## src/rtl/latency_memory_model_latency_ctr.sv

```systemverilog
// Latency counter: counts cycles since request acceptance, flags the cycle before completion.
// Latency: done is combinational from the count; load/clear take effect on the next edge.
// Backpressure: none; the owning FSM decides when to load, hold or clear.
module latency_ctr #(
    parameter int CW = 16
) (
    input  logic          clock,
    input  logic          reset,
    input  logic          load,
    input  logic          clear,
    input  logic [CW-1:0] target,
    output logic          done,
    output logic          busy
);

    logic [CW-1:0] cnt_q, cnt_d;
    logic          busy_q, busy_d;

    // The acceptance cycle is cycle 0, so the first waiting cycle carries a count of 1.
    assign done = busy_q && ((cnt_q + CW'(1)) == (target - CW'(1)));
    assign busy = busy_q;

    always_comb begin
        cnt_d  = cnt_q;
        busy_d = busy_q;
        if (load) begin
            cnt_d  = CW'(1);
            busy_d = 1'b1;
        end else if (clear) begin
            busy_d = 1'b0;
        end else if (busy_q) begin
            cnt_d = cnt_q + CW'(1);
            if (done) begin
                busy_d = 1'b0;
            end
        end
    end

    always_ff @(posedge clock) begin
        if (reset) begin
            cnt_q  <= '0;
            busy_q <= 1'b0;
        end else begin
            cnt_q  <= cnt_d;
            busy_q <= busy_d;
        end
    end

endmodule

```

## config.mk

```make
export PLATFORM = asap7
export DESIGN_NAME = latency_ctr
export DESIGN_NICKNAME = d
export VERILOG_FILES = /design/src/rtl/latency_memory_model_latency_ctr.sv
export SDC_FILE = /design/constraint.sdc
export NUM_CORES = 1
export LEC_CHECK = 0
export BUFFER_PORTS_ARGS = -buffer_cell BUFx2_ASAP7_75t_R
export CORE_MARGIN = 2
export CORE_UTILIZATION = 53
export CORNER = TC
export CTS_CLUSTER_SIZE = 24
export DETAILED_ROUTE_END_ITERATION = 8
export PLACE_DENSITY = 0.8
export SYNTH_ARGS = -nofsm -noshare
export SYNTH_HDL_FRONTEND = slang
export SYNTH_SLANG_ARGS = --single-unit
```

## constraint.sdc

```tcl
# times in ps, capacitances in fF
create_clock -name clock -period 360 [get_ports clock]
set_input_delay 54 -clock clock [delete_from_list [all_inputs] [get_ports clock]]
set_output_delay 54 -clock clock [all_outputs]
set_load 2 [all_outputs]
```

; Word-level counts from Yosys, hierarchy flattened
; Index checks and enable logic that the tools add are counted.
[totals]
word_cells = 20
regBits = 17
in_bits = 20
out_inout_bits = 2
[op_classes]
n_reduce_logical = 5
n_bitwise = 1
n_addsub = 2
muxes = 7
n_eq_ne = 2
[ops]
columns = cell, n
row1 = adder 16 x 1 -> 16 bit (second input constant), 1
row2 = == test 16 bit, 1
row3 = subtractor 16 x 1 -> 16 bit (second input constant), 1
row4 = 2-to-1 mux 1 bit, 7
row5 = AND reduction 2 bit, 2
row6 = != test 2 bit (second input constant), 1
row7 = nonzero test 2 bit, 1
row8 = OR reduction 2 bit, 1
row9 = logical AND 1 bit, 1
row10 = inverter 1 bit, 1

; Logic depth before layout (Yosys ltp)
; Gate-level depths: netlist (run 1).
[depth]
depth_word = 7
mapped_depth = 9
mapped_depth_nobuf = 7

; Worst setup path before layout (run 1)
; OpenSTA, ideal clock, no wires.
[synth_path]
path_kind = flip-flop to output port
from = reg cnt_q[7]
to = out done
path_slack_ps = -24.6
arrival_time_ps = 330.6
stages_incl_launch_ff = 8
path_buffers = 0
t_required_ps = 306.0
path_cell_list = DFFHQNx1 > OR4x1 > OR4x2 > OR3x1 > XNOR2x1 > XNOR2x1 > AND5x1 > AND3x2
[synth_between]
elab_chain_len = 3
[synth_rtl]
columns = element, line
row1 = from (decl), 16  ; logic [CW-1:0] cnt_q, cnt_d;
row2 = from (signal assigned), 44  ; cnt_q <= cnt_d;
row3 = adder 16 x 1 -> 16 bit, 20  ; assign done = busy_q && ((cnt_q + CW'(1)) == (target - CW'(1)));
row4 = == test 16 bit, 20
row5 = logical AND 1 bit, 20
row6 = to (decl), 12  ; output logic done,
; No other way between the ends.

; Final worst setup path (run 1)
[layout_path]
from = reg cnt_q[6]
to = out done
; Same word-level chain as after synthesis.

==> parameters.txt, run 1 <==
Parameter                              Value

Pwr
  Pwr per Cell Area    3990 nW/µm²
  Fraction of power consumed by sequential logic    0.484
  Internal power summed over all cells    0.0000851 W
  Fraction of power spent switching nets    0.272
  Reported net switching power    0.0000317 W
  Clock network power share    0.253
  Leakage power    between 20 and 30 nW
  Maximum VDD drop    1380 µV
  Combinational Power Share    0.263

Route
  DRT Wirelength    roughly 470 µm
  Antenna-violating nets left    0
  Number of remaining DRC errors    0
  Via-per-instance ratio    6.42
  Number of iterations in the first detailed-routing pass    3
  Initial drt markers    58
  Count of vias placed by the detailed router    1818
  Average wire per cell in the routed design    1.65 µm

Clock network
  Reg clk slew, reported paths    31 ps
  CTS root buffer    BUFx2_ASAP7_75t_R
  Number of clock sinks    17
  Count of hold buffers inserted by post-cts repair    0
  Number of buffers created by CTS    3
  Buffer levels on the longest clock path    2
  TritonCTS clock tree    built
  CTS HTree Levels    1
  Clk Latency, worst-skew pair    around 45 ps

Global routing
  Maximum number of pins on one net before global-route repair    16
  Global-route wire length before repair    between 700 and 800 µm
  GRT overflow    0
  Via count of the first global-routing pass    1825
  GRT Resource Usage Total    0.0525

Yosys
  Portion of synthesized cell area occupied by the leading cell type    0.216
  Synth top cells by count    23 x XNOR2x2_ASAP7_75t_R, 18 x OR3x1_ASAP7_75t_R, 17 x DFFHQNx1_ASAP7_75t_R
  Register bit total from synthesis    17
  Most frequent cell after synthesis    XNOR2x2_ASAP7_75t_R
  Total nets after synthesis    196
  Share of synthesized registers carrying an async set or reset    0
  Cell Area, Synth    22.9 µm²
  Most area-hungry cell type in the Yosys netlist    DFFHQNx1_ASAP7_75t_R
  Count of yosys warnings during synthesis    1
  Top post-synthesis cells by area    DFFHQNx1_ASAP7_75t_R 22%, XNOR2x2_ASAP7_75t_R 16%, XOR2x2_ASAP7_75t_R 7.0%
  Unique masters post-synth    29
  Post-synthesis sequential area ratio    0.216
  Mean Syn Cell Area    0.130 µm²
  Cells after synthesis    176
  Primary flip-flop cell chosen by synthesis mapping    DFFHQNx1_ASAP7_75t_R

Layout
  Fraction of layout instances using a drive strength above 1    0.553
  ANT cells    0
  Utilization after layout    0.728
  Area delta synth->final    27.9%
  Final Instance Area    29.3 µm²
  Number of nets in the finished design    258

STA
  Slew @ Worst Pin    101 ps
  Setup TNS    -76.2 ps
  Period utilization    1.21
  Worst-case hold slack    16.2 ps
  Time the final worst path needs with I/O delays and setup    436 ps
  Maximum clock frequency    2.29 GHz
  Final Max Tran Viols    0
  Unrepaired setup endpoints after global routing    true
  Setup slack after layout    -76.2 ps
  Final count of negative-setup-slack endpoints    1
  Max-Slew Margin vs Limit    0.683
  Maximum clock skew at final layout    3.49 ps
  Final hold violations    0

Worst setup path
  CP max FO    4
  Worst setup endpoint    done
  Type of element capturing the critical path    primary output
  Worst setup slack for register-to-register paths    5 ps
  CP Launch Type    flop
  Worst Reg-to-Reg Cells    10
  Reg-to-Reg Start    cnt_q[6]$_SDFFE_PP0P_
  Worst path required time    306 ps
  Startpoint of the most critical setup path    cnt_q[6]$_SDFFE_PP0P_
  Endpoint arrival time on the critical path    approximately 380 ps
  Kind of critical path    reg2out
  Worst reg2reg endpoint    busy$_SDFF_PP0_

Placement
  GPL Wtd Cong    0.534
  Post-detailed-placement cell area    ~29 µm²
  HPWL after DPL    between 400 and 500 µm
  Port Buffers    21
  Post-Place Worst Slack    -37.1 ps

Floorplanning
  Die width    between 10 and 15 µm
  Row cnt    23
  Floorplan die height    between 10 and 15 µm
  Number of primary I/O pins    22
  Core region area    40.2 µm²
  Initial Utilization    0.570
  Die area    about 110 µm²

Worst hold path
  Hold Crit Class    in2reg

Run status
  Result of the run    finished with violations
  Violated checks    setup timing

Run
  Count of maximum capacitance violations    0
-- cells in the final DEF (no fill, tap or decap), types with 3 or more instances in the layout --
master and count:
AND2x2_ASAP7_75t_R 6, AND3x1_ASAP7_75t_R 16, AND5x1_ASAP7_75t_R 3, AOI21x1_ASAP7_75t_R 3
BUFx2_ASAP7_75t_R 24, BUFx3_ASAP7_75t_R 40, BUFx6f_ASAP7_75t_R 3, DFFHQNx1_ASAP7_75t_R 17
INVx1_ASAP7_75t_R 7, NAND2x1_ASAP7_75t_R 9, NOR2x1_ASAP7_75t_R 5, OA211x2_ASAP7_75t_R 4
OA21x2_ASAP7_75t_R 4, OAI21x1_ASAP7_75t_R 9, OR2x2_ASAP7_75t_R 7, OR3x1_ASAP7_75t_R 17
OR3x2_ASAP7_75t_R 4, OR4x1_ASAP7_75t_R 8, OR4x2_ASAP7_75t_R 3, XNOR2x1_ASAP7_75t_R 6
XNOR2x2_ASAP7_75t_R 23, XOR2x2_ASAP7_75t_R 10
-- sequential cells by signal, indices dropped and copies added (netlist names) --
| signal | count |
|---|---|
| busy | 1 |
| cnt_q | 16 |
-- routing by layer --
layer,wire length [µm],GRT usage,vias up
M1,-,-,734
M2,161,0.107,989
M3,238,0.112,78
M4,41,0.0138,17
M5,25,0.0194,0
M6,0,0,0
M7,0,0,-
-- critical path, cell delays in order (launching register included) --
cell	delay, ps
DFFHQNx1_ASAP7_75t_R	63
BUFx3_ASAP7_75t_R	26
OR4x1_ASAP7_75t_R	42
OR3x1_ASAP7_75t_R	33
XNOR2x2_ASAP7_75t_R	27
XNOR2x2_ASAP7_75t_R	30
AND4x1_ASAP7_75t_R	27
AND5x1_ASAP7_75t_R	40
AND3x2_ASAP7_75t_R	31
BUFx6f_ASAP7_75t_R	17
-- power groups by stage --
stage | clock (W) | combinational [W] | sequential, W
finish | 0.0000295 | 0.0000308 | 0.0000565
global route | 0.0000321 | 0.0000320 | 0.0000565
CTS | 0.0000302 | 0.0000308 | 0.0000565
detailed placement | 0 | 0.0000307 | 0.0000590
floorplan | 0 | 0.0000182 | 0.0000595
global placement | 0 | 0.0000301 | 0.0000590
-- cells by family (layout without fill, tap and decap cells) --
kind of cell / count (synthesis) / in the layout / synth area share
AO/OA/AOI/OAI: 23 / 23 / 0.119
AND/OR/NAND/NOR: 84 / 84 / 0.346
XOR/XNOR: 39 / 39 / 0.277
buffers and inverters: 13 / 74 / 0.0420
flip-flops: 17 / 17 / 0.216
-- cell type report --
class,instances,area (µm²)
Clock buffer,4,0.292
Fill cell,197,10.9
Inverter,7,0.306
Multi-Input combinational cell,146,17.0
Sequential cell,17,4.96
Tap cell,46,1.34
Timing Repair Buffer,63,5.39
-- worst min-delay path by stage --
stage,from,to,slack [ps],cells past startpoint
final,reset,cnt_q[0]$_SDFFE_PP0P_,16,2
after global routing,reset,cnt_q[0]$_SDFFE_PP0P_,14,2
after CTS,reset,cnt_q[0]$_SDFFE_PP0P_,16,2
after detailed placement,reset,cnt_q[0]$_SDFFE_PP0P_,70,2
after global placement,reset,cnt_q[0]$_SDFFE_PP0P_,70,2
after floorplan,reset,cnt_q[0]$_SDFFE_PP0P_,49,1
-- metrics by stage --
step	cells	total power [W]
after detailed placement	278	0.0000897
after CTS	283	0.000118
after global placement	278	0.0000891
after floorplan	176	0.0000777
final	283	0.000117
after global routing	283	0.000121
-- what timing repair did --
item	CTS	global route
setup buffers	1	0
resized for setup	3	2
pin swaps	11	1
endpoints found under the hold margin	0	0
setup endpoints to repair	1	2
(Power assumes the default switching activity.)
==> inputs of run 2 (changes only) <==
==> constraint.sdc (replaced) <==
# times in ps, capacitances in fF
create_clock -name clock -period 360 [get_ports clock]
set_input_delay 54 -clock clock [delete_from_list [all_inputs] [get_ports clock]]
set_output_delay 54 -clock clock [all_outputs]
set_load 1 [all_outputs]
==> parameters.txt, run 2 (synthesized netlist as in run 1, its figures left out) <==
Parameter                              Value

Placement
  Placed insts    278 (unchanged)
  Post-Place Worst Slack    -34.6 ps (was -37.1 ps)
  GPL Wtd Cong    0.534 (unchanged)
  HPWL after DPL    408 µm (was 405 µm)
  Port Buffers    21 (unchanged)

Clock network
  Count of hold buffers inserted by post-cts repair    0 (unchanged)
  Reg clk slew, reported paths    35 ps (was 31 ps)
  CTS HTree Levels    1 (unchanged)
  TritonCTS clock tree    built (unchanged)
  Buffer levels on the longest clock path    2 (unchanged)
  CTS root buffer    BUFx2_ASAP7_75t_R (unchanged)
  Number of clock sinks    17 (unchanged)
  Clk Latency, worst-skew pair    47 ps (was 45 ps)
  Number of buffers created by CTS    3 (unchanged)

Floorplanning
  Floorplan die height    10.6 µm (unchanged)
  Number of primary I/O pins    22 (unchanged)
  Die width    10.6 µm (unchanged)
  Core region area    40.2 µm² (unchanged)
  Initial Utilization    0.570 (unchanged)
  Die area    112 µm² (unchanged)
  Row cnt    23 (unchanged)

STA
  Maximum clock frequency    2.29 GHz (about the same)
  Max-Slew Margin vs Limit    0.680 (was 0.683)
  Setup slack after layout    -76.7 ps (was -76.2 ps)
  Final count of negative-setup-slack endpoints    1 (unchanged)
  Time the final worst path needs with I/O delays and setup    437 ps (was 436 ps)
  Final Max Tran Viols    0 (unchanged)
  Unrepaired setup endpoints after global routing    true (unchanged)
  Period utilization    1.21 (about the same)
  Maximum clock skew at final layout    4.07 ps (was 3.49 ps)
  Worst-case hold slack    14.4 ps (was 16.2 ps)
  Slew @ Worst Pin    102 ps (was 101 ps)
  Final hold violations    0 (unchanged)

Route
  Number of remaining DRC errors    0 (unchanged)
  Antenna-violating nets left    0 (unchanged)
  Average wire per cell in the routed design    1.75 µm (was 1.65 µm)
  Via-per-instance ratio    6.48 (was 6.42)
  DRT Wirelength    500 µm (was 466 µm)
  Number of iterations in the first detailed-routing pass    4 (was 3)
  Initial drt markers    38 (was 58)
  Count of vias placed by the detailed router    1848 (was 1818)

Layout
  ANT cells    0 (unchanged)
  Number of fill cells in the layout    193 (was 197)
  Number of nets in the finished design    260 (was 258)
  Area delta synth->final    30.0% (was 27.9%)
  Commonest non-fill, non-tap cells in the layout    43 x BUFx3_ASAP7_75t_R, 23 x XNOR2x2_ASAP7_75t_R, 23 x BUFx2_ASAP7_75t_R, 17 x OR3x1_ASAP7_75t_R, 17 x DFFHQNx1_ASAP7_75t_R (was 40 x BUFx3_ASAP7_75t_R, 24 x BUFx2_ASAP7_75t_R, 23 x XNOR2x2_ASAP7_75t_R, 17 x OR3x1_ASAP7_75t_R, 17 x DFFHQNx1_ASAP7_75t_R)
  Max FFs per register    16 (unchanged)
  Utilization after layout    0.740 (was 0.728)
  Fraction of layout instances using a drive strength above 1    0.556 (was 0.553)
  Most common library cell in the layout ignoring fill and taps    BUFx3_ASAP7_75t_R (unchanged)
  Register with the highest flop count    cnt_q (unchanged)
  Count of placed standard cells in the final layout, fillers left out    285 (was 283)

Worst setup path
  CP Launch Type    flop (unchanged)
  Kind of critical path    reg2out (unchanged)
  Dominant delay contributor by cell family on the critical path    simple AND/OR/NAND/NOR gates (unchanged)
  CP max FO    8 (was 4)
  Cell Chain, Critical Path    OR3x2 -> BUFx3 -> OR4x1 -> AOI21x1 -> XNOR2x1 -> OA21x2 -> AND5x1 -> AND3x2 -> BUFx3 (was BUFx3 -> OR4x1 -> OR3x1 -> XNOR2x2 -> XNOR2x2 -> AND4x1 -> AND5x1 -> AND3x2 -> BUFx6f)
  Reg-to-Reg Start    cnt_q[6]$_SDFFE_PP0P_ (unchanged)
  Endpoint arrival time on the critical path    383 ps (was 382 ps)
  Number of buffers and inverters on the critical path    2 (unchanged)
  Slowest Stage Delay on Critical Path    61 ps (was 63 ps)
  Worst path required time    306 ps (about the same)
  Type of element capturing the critical path    primary output (unchanged)
  Worst Reg-to-Reg Cells    10 (unchanged)
  Worst reg2reg endpoint    busy$_SDFF_PP0_ (unchanged)
  Worst setup slack for register-to-register paths    6 ps (was 5 ps)
  Worst path most repeated cell    BUFx3_ASAP7_75t_R (was XNOR2x2_ASAP7_75t_R)
  Slowest cell on crit path    DFFHQNx1_ASAP7_75t_R (unchanged)

Pwr
  Pwr per Cell Area    4840 nW/µm² (was 3990 nW/µm²)
  Leakage power    29.5 nW (was 28.7 nW)
  Total power draw    0.000144 W (was 0.000117 W)
  Maximum VDD drop    2250 µV (was 1380 µV)

Run status
  Violated checks    setup timing (unchanged)
  Result of the run    finished with violations (unchanged)

Global routing
  Via count of the first global-routing pass    1854 (was 1825)
  GRT Resource Usage Total    0.0551 (was 0.0525)
  Global-route wire length before repair    819 µm (was 786 µm)
  Maximum number of pins on one net before global-route repair    16 (unchanged)
  GRT overflow    0 (unchanged)

Worst hold path
  Hold Crit Class    in2reg (unchanged)
  Worst Hold End    cnt_q[0]$_SDFFE_PP0P_ (unchanged)
  Startpoint of the most critical hold path    reset (unchanged)
  Worst hold stages    2 (unchanged)

Run
  Count of maximum capacitance violations    0 (unchanged)
[run 2: cell count changes in the layout (fill, tap and decap cells not counted)]
cell,change
BUFx3_ASAP7_75t_R,+3
BUFx6f_ASAP7_75t_R,-1
BUFx2_ASAP7_75t_R,-1
BUFx24_ASAP7_75t_R,+1
[run 2: worst max path at each step]
stage / start / to / slack, ps / cells past startpoint
2_1_floorplan: cnt_q[0]$_SDFFE_PP0P_ / done / -21 / 8
3_3_place_gp: target[2] / done / -30 / 9
3_5_place_dp: target[2] / done / -35 / 9
4_1_cts: cnt_q[6]$_SDFFE_PP0P_ / done / -77 / 8
5_1_grt: cnt_q[0]$_SDFFE_PP0P_ / done / -85 / 9
6_report: cnt_q[0]$_SDFFE_PP0P_ / done / -77 / 9
[run 2: power by group]
group          internal [W]  switching [W]   total, W
Combinational     0.0000178      0.0000135  0.0000313
Clock             0.0000361      0.0000202  0.0000563
Sequential        0.0000561    0.000000387  0.0000565
Total              0.000110      0.0000341   0.000144
[run 2: per-layer routing]
metal | track usage | vias to the layer above | routed length (µm)
M3 | 0.124 | 91 | 265
M1 | - | 735 | -
M6 | 0 | 0 | 0
M7 | 0 | - | 0
M2 | 0.108 | 1004 | 181
M4 | 0.0149 | 18 | 27
M5 | 0.0164 | 0 | 25
[run 2: area by class of cell]
cell class | count | area (µm²) | area share
tap | 46 | 1.34 | 0.0450
timing repair buffer | 65 | 5.51 | 0.185
multi-input combinational | 146 | 17.0 | 0.571
inverter | 7 | 0.306 | 0.0103
clock buffer | 4 | 0.656 | 0.0220
sequential | 17 | 4.96 | 0.166
[run 2: stage by stage]
stage / instance area (µm²) / setup TNS [ps]
2_1_floorplan: 22.9 / -20.5
3_3_place_gp: 28.8 / -29.9
3_5_place_dp: 28.8 / -34.6
4_1_cts: 29.6 / -76.6
5_1_grt: 29.8 / -88.4
6_report: 29.8 / -76.7
[run 2: what timing repair did]
item                                    in CTS  in global routing
endpoints found under the setup margin       2                  2
setup buffers                                2                  1
pin swaps                                   10                  5
resized for setup                            2                  2
==> inputs of run 3 (changes only) <==
--- a/config.mk
+++ b/config.mk
@@ -5,13 +5,14 @@
 export SDC_FILE = /design/constraint.sdc
 export NUM_CORES = 1
 export LEC_CHECK = 0
+export ABC_AREA = 1
 export BUFFER_PORTS_ARGS = -buffer_cell BUFx2_ASAP7_75t_R
 export CORE_MARGIN = 2
-export CORE_UTILIZATION = 53
+export CORE_UTILIZATION = 54
 export CORNER = TC
 export CTS_CLUSTER_SIZE = 24
 export DETAILED_ROUTE_END_ITERATION = 8
-export PLACE_DENSITY = 0.8
+export PLACE_DENSITY = 0.81
 export SYNTH_ARGS = -nofsm -noshare
 export SYNTH_HDL_FRONTEND = slang
 export SYNTH_SLANG_ARGS = --single-unit
==> parameters.txt, run 3 <==
Parameter                              Value

Global routing
  Global-route wire length before repair    725 µm (was 819 µm)
  GRT overflow    0 (unchanged)
  Via count of the first global-routing pass    1711 (was 1854)
  Maximum number of pins on one net before global-route repair    20 (was 16)
  GRT Resource Usage Total    0.0445 (was 0.0551)

Pwr
  Maximum VDD drop    926 µV (was 2250 µV)
  Pwr per Cell Area    4070 nW/µm² (was 4840 nW/µm²)
  Leakage power    26.6 nW (was 29.5 nW)

Worst setup path
  Number of buffers and inverters on the critical path    3 (was 2)
  Slowest cell on crit path    DFFHQNx1_ASAP7_75t_R (unchanged)
  Kind of critical path    reg2out (unchanged)
  CP Launch Type    flop (unchanged)
  Cell Chain, Critical Path    INVx1 -> NAND2x2 -> NOR2x1 -> NAND3x1 -> BUFx3 -> NAND2x2 -> XOR2x1 -> NAND2x1 -> NOR2x1 -> AND2x4 -> BUFx6f (was OR3x2 -> BUFx3 -> OR4x1 -> AOI21x1 -> XNOR2x1 -> OA21x2 -> AND5x1 -> AND3x2 -> BUFx3)
  Reg-to-Reg Start    cnt_q[2]$_SDFFE_PP0P_ (was cnt_q[6]$_SDFFE_PP0P_)
  Slowest Stage Delay on Critical Path    71 ps (was 61 ps)
  Dominant delay contributor by cell family on the critical path    simple AND/OR/NAND/NOR gates (unchanged)
  Logic depth of the worst path, buffers included    11 (was 9)
  CP max FO    3 (was 8)
  Endpoint arrival time on the critical path    350 ps (was 383 ps)
  Worst setup endpoint    done (unchanged)
  Worst Reg-to-Reg Cells    12 (was 10)
  Worst path required time    306 ps (about the same)
  Startpoint of the most critical setup path    cnt_q[2]$_SDFFE_PP0P_ (was cnt_q[0]$_SDFFE_PP0P_)
  Worst reg2reg endpoint    busy$_SDFF_PP0_ (unchanged)
  Worst setup slack for register-to-register paths    55 ps (was 6 ps)
  Type of element capturing the critical path    primary output (unchanged)

Yosys
  Register bit total from synthesis    17 (unchanged)
  Cell Area, Synth    26.5 µm² (was 22.9 µm²)
  Synth top cells by count    41 x NOR2x1_ASAP7_75t_R, 36 x NAND2x1_ASAP7_75t_R, 24 x INVx1_ASAP7_75t_R (was 23 x XNOR2x2_ASAP7_75t_R, 18 x OR3x1_ASAP7_75t_R, 17 x DFFHQNx1_ASAP7_75t_R)
  Share of synthesized registers carrying an async set or reset    0 (unchanged)
  Cells after synthesis    225 (was 176)
  Unique masters post-synth    25 (was 29)
  Count of yosys warnings during synthesis    1 (unchanged)
  Top post-synthesis cells by area    DFFHQNx1_ASAP7_75t_R 19%, NOR2x1_ASAP7_75t_R 14%, NAND2x1_ASAP7_75t_R 12% (was DFFHQNx1_ASAP7_75t_R 22%, XNOR2x2_ASAP7_75t_R 16%, XOR2x2_ASAP7_75t_R 7.0%)
  Portion of synthesized cell area occupied by the leading cell type    0.187 (was 0.216)
  Primary flip-flop cell chosen by synthesis mapping    DFFHQNx1_ASAP7_75t_R (unchanged)
  Most area-hungry cell type in the Yosys netlist    DFFHQNx1_ASAP7_75t_R (unchanged)
  Post-synthesis sequential area ratio    0.187 (was 0.216)
  Mean Syn Cell Area    0.118 µm² (was 0.130 µm²)
  Total nets after synthesis    245 (was 196)
  Most frequent cell after synthesis    NOR2x1_ASAP7_75t_R (was XNOR2x2_ASAP7_75t_R)

Worst hold path
  Startpoint of the most critical hold path    reset (unchanged)
  Hold Crit Class    in2reg (unchanged)

Floorplanning
  Row cnt    25 (was 23)
  Initial Utilization    0.568 (was 0.570)
  Core region area    46.7 µm² (was 40.2 µm²)
  Number of primary I/O pins    22 (unchanged)
  Floorplan die height    11.0 µm (was 10.6 µm)
  Die width    11.0 µm (was 10.6 µm)
  Die area    121 µm² (was 112 µm²)

STA
  Period utilization    1.12 (was 1.21)
  Final Max Tran Viols    0 (unchanged)
  Max-Slew Margin vs Limit    0.549 (was 0.680)
  Maximum clock frequency    2.48 GHz (was 2.29 GHz)
  Slew @ Worst Pin    144 ps (was 102 ps)
  Setup TNS    -44.0 ps (was -76.7 ps)
  Time the final worst path needs with I/O delays and setup    404 ps (was 437 ps)
  Setup slack after layout    -44.0 ps (was -76.7 ps)
  Final hold violations    0 (unchanged)
  Unrepaired setup endpoints after global routing    true (unchanged)
  Maximum clock skew at final layout    3.56 ps (was 4.07 ps)
  Final count of negative-setup-slack endpoints    1 (unchanged)

Route
  Top Layer Used    M5 (unchanged)
  Via-per-instance ratio    5.89 (was 6.48)
  M3 routed wirelength    221 µm (was 265 µm)
  Number of remaining DRC errors    0 (unchanged)
  DRT Wirelength    440 µm (was 500 µm)
  M2 wire length    173 µm (was 181 µm)
  Initial drt markers    19 (was 38)
  Antenna-violating nets left    0 (unchanged)
  Average wire per cell in the routed design    1.38 µm (was 1.75 µm)
  Number of iterations in the first detailed-routing pass    2 (was 4)
  Detail Route M4 WL    24 µm (was 27 µm)
  Count of vias placed by the detailed router    1874 (was 1848)

Run status
  Result of the run    finished with violations (unchanged)
  Violated checks    setup timing (unchanged)

Layout
  Most common library cell in the layout ignoring fill and taps    NOR2x1_ASAP7_75t_R (was BUFx3_ASAP7_75t_R)
  Register with the highest flop count    cnt_q (unchanged)
  Count of placed standard cells in the final layout, fillers left out    318 (was 285)
  ANT cells    0 (unchanged)
  Area delta synth->final    18.8% (was 30.0%)
  Number of fill cells in the layout    260 (was 193)
  Utilization after layout    0.675 (was 0.740)
  Fraction of layout instances using a drive strength above 1    0.373 (was 0.556)
  Commonest non-fill, non-tap cells in the layout    41 x NOR2x1_ASAP7_75t_R, 35 x NAND2x1_ASAP7_75t_R, 24 x INVx1_ASAP7_75t_R, 24 x BUFx2_ASAP7_75t_R, 21 x BUFx3_ASAP7_75t_R (was 43 x BUFx3_ASAP7_75t_R, 23 x XNOR2x2_ASAP7_75t_R, 23 x BUFx2_ASAP7_75t_R, 17 x OR3x1_ASAP7_75t_R, 17 x DFFHQNx1_ASAP7_75t_R)
  Max FFs per register    16 (unchanged)
  Final Instance Area    31.5 µm² (was 29.8 µm²)
  Number of nets in the finished design    289 (was 260)

Placement
  GPL Wtd Cong    0.521 (was 0.534)
  HPWL after DPL    367 µm (was 408 µm)
  Placed insts    306 (was 278)
  Post-detailed-placement cell area    30.4 µm² (was 28.8 µm²)
  Port Buffers    21 (unchanged)

Clock network
  TritonCTS clock tree    built (unchanged)
  Count of hold buffers inserted by post-cts repair    0 (unchanged)
  CTS root buffer    BUFx2_ASAP7_75t_R (unchanged)
  Reg clk slew, reported paths    32 ps (was 35 ps)
  Clk Latency, worst-skew pair    46 ps (was 47 ps)
  Buffer levels on the longest clock path    2 (unchanged)
  Number of buffers created by CTS    3 (unchanged)
  Number of clock sinks    17 (unchanged)
  CTS HTree Levels    1 (unchanged)

Run
  Count of maximum capacitance violations    0 (unchanged)
-- run 3: changes by cell type in the layout (fill, tap and decap cells not counted), sizes merged, moves of 16 or more --
cell   change
NOR2      +38
NAND2     +32
BUF       -23
XNOR2     -22
OR3       -20
INV       +17
AND3      -16
-- run 3: what timing repair did --
| item | in CTS | in global routing |
|---|---|---|
| setup buffers | 8 | 0 |
| cloned | 0 | 0 |
| hold endpoints to repair | 0 | 0 |
| gates resized for setup | 3 | 0 |
| pin swaps | 11 | 3 |
| endpoints found under the setup margin | 1 | 1 |
-- run 3: layer usage --
layer / GRT usage / up-vias
M7: 0 / -
M6: 0 / 0
M5: 0.0202 / 0
M4: 0.00853 / 17
M3: 0.0952 / 60
M2: 0.0900 / 1006
M1: - / 791
-- run 3: how the worst min path moves through the flow --
stage,slack [ps],cells past startpoint,to
after detailed placement,70,2,cnt_q[0]$_SDFFE_PP0P_
after global placement,70,2,cnt_q[0]$_SDFFE_PP0P_
after global routing,14,2,cnt_q[0]$_SDFFE_PP0P_
final,15,2,cnt_q[0]$_SDFFE_PP0P_
after CTS,16,2,cnt_q[0]$_SDFFE_PP0P_
after floorplan,49,1,cnt_q[0]$_SDFFE_PP0P_
-- run 3: worst reg2reg max path, delay by kind of cell (launching register included) --
family / cells / stage delay, ps
AOI/OAI and AO/OA: 2 / 22
and+or+nand+nor: 7 / 127
xor gates and xnor gates: 1 / 30
buffers and inverters: 2 / 45
DFF: 1 / 71
-- run 3: final cells by class --
class | count | area, µm² | share of cell area
multi-input combinational | 181 | 20.3 | 0.644
timing repair buffer | 42 | 3.44 | 0.109
clock buffer | 4 | 0.292 | 0.00926
inverter | 24 | 1.05 | 0.0333
tap | 50 | 1.46 | 0.0463
sequential | 17 | 4.96 | 0.157
-- run 3: cells by family after synthesis --
family	share of synthesized area
and+or+nand+nor	0.390
AOI/OAI and AO/OA	0.201
xor gates and xnor gates	0.172
buffers and inverters	0.0495
DFF	0.187
-- run 3: through the flow --
step | total power [W] | worst slack, ps | hold slack, ps
6_report | 0.000128 | -44.0 | 15.3
3_3_place_gp | 0.000100 | 4.00 | 69.7
3_5_place_dp | 0.000101 | 0.181 | 70.3
2_1_floorplan | 0.0000904 | 17.8 | 48.7
5_1_grt | 0.000132 | -58.0 | 14.1
4_1_cts | 0.000129 | -40.3 | 15.7
-- run 3: power breakdown --
group / total [W] / internal, W / switching (W)
logic: 0.0000388 / 0.0000186 / 0.0000202
registers: 0.0000596 / 0.0000575 / 0.00000211
clock network: 0.0000299 / 0.0000114 / 0.0000186
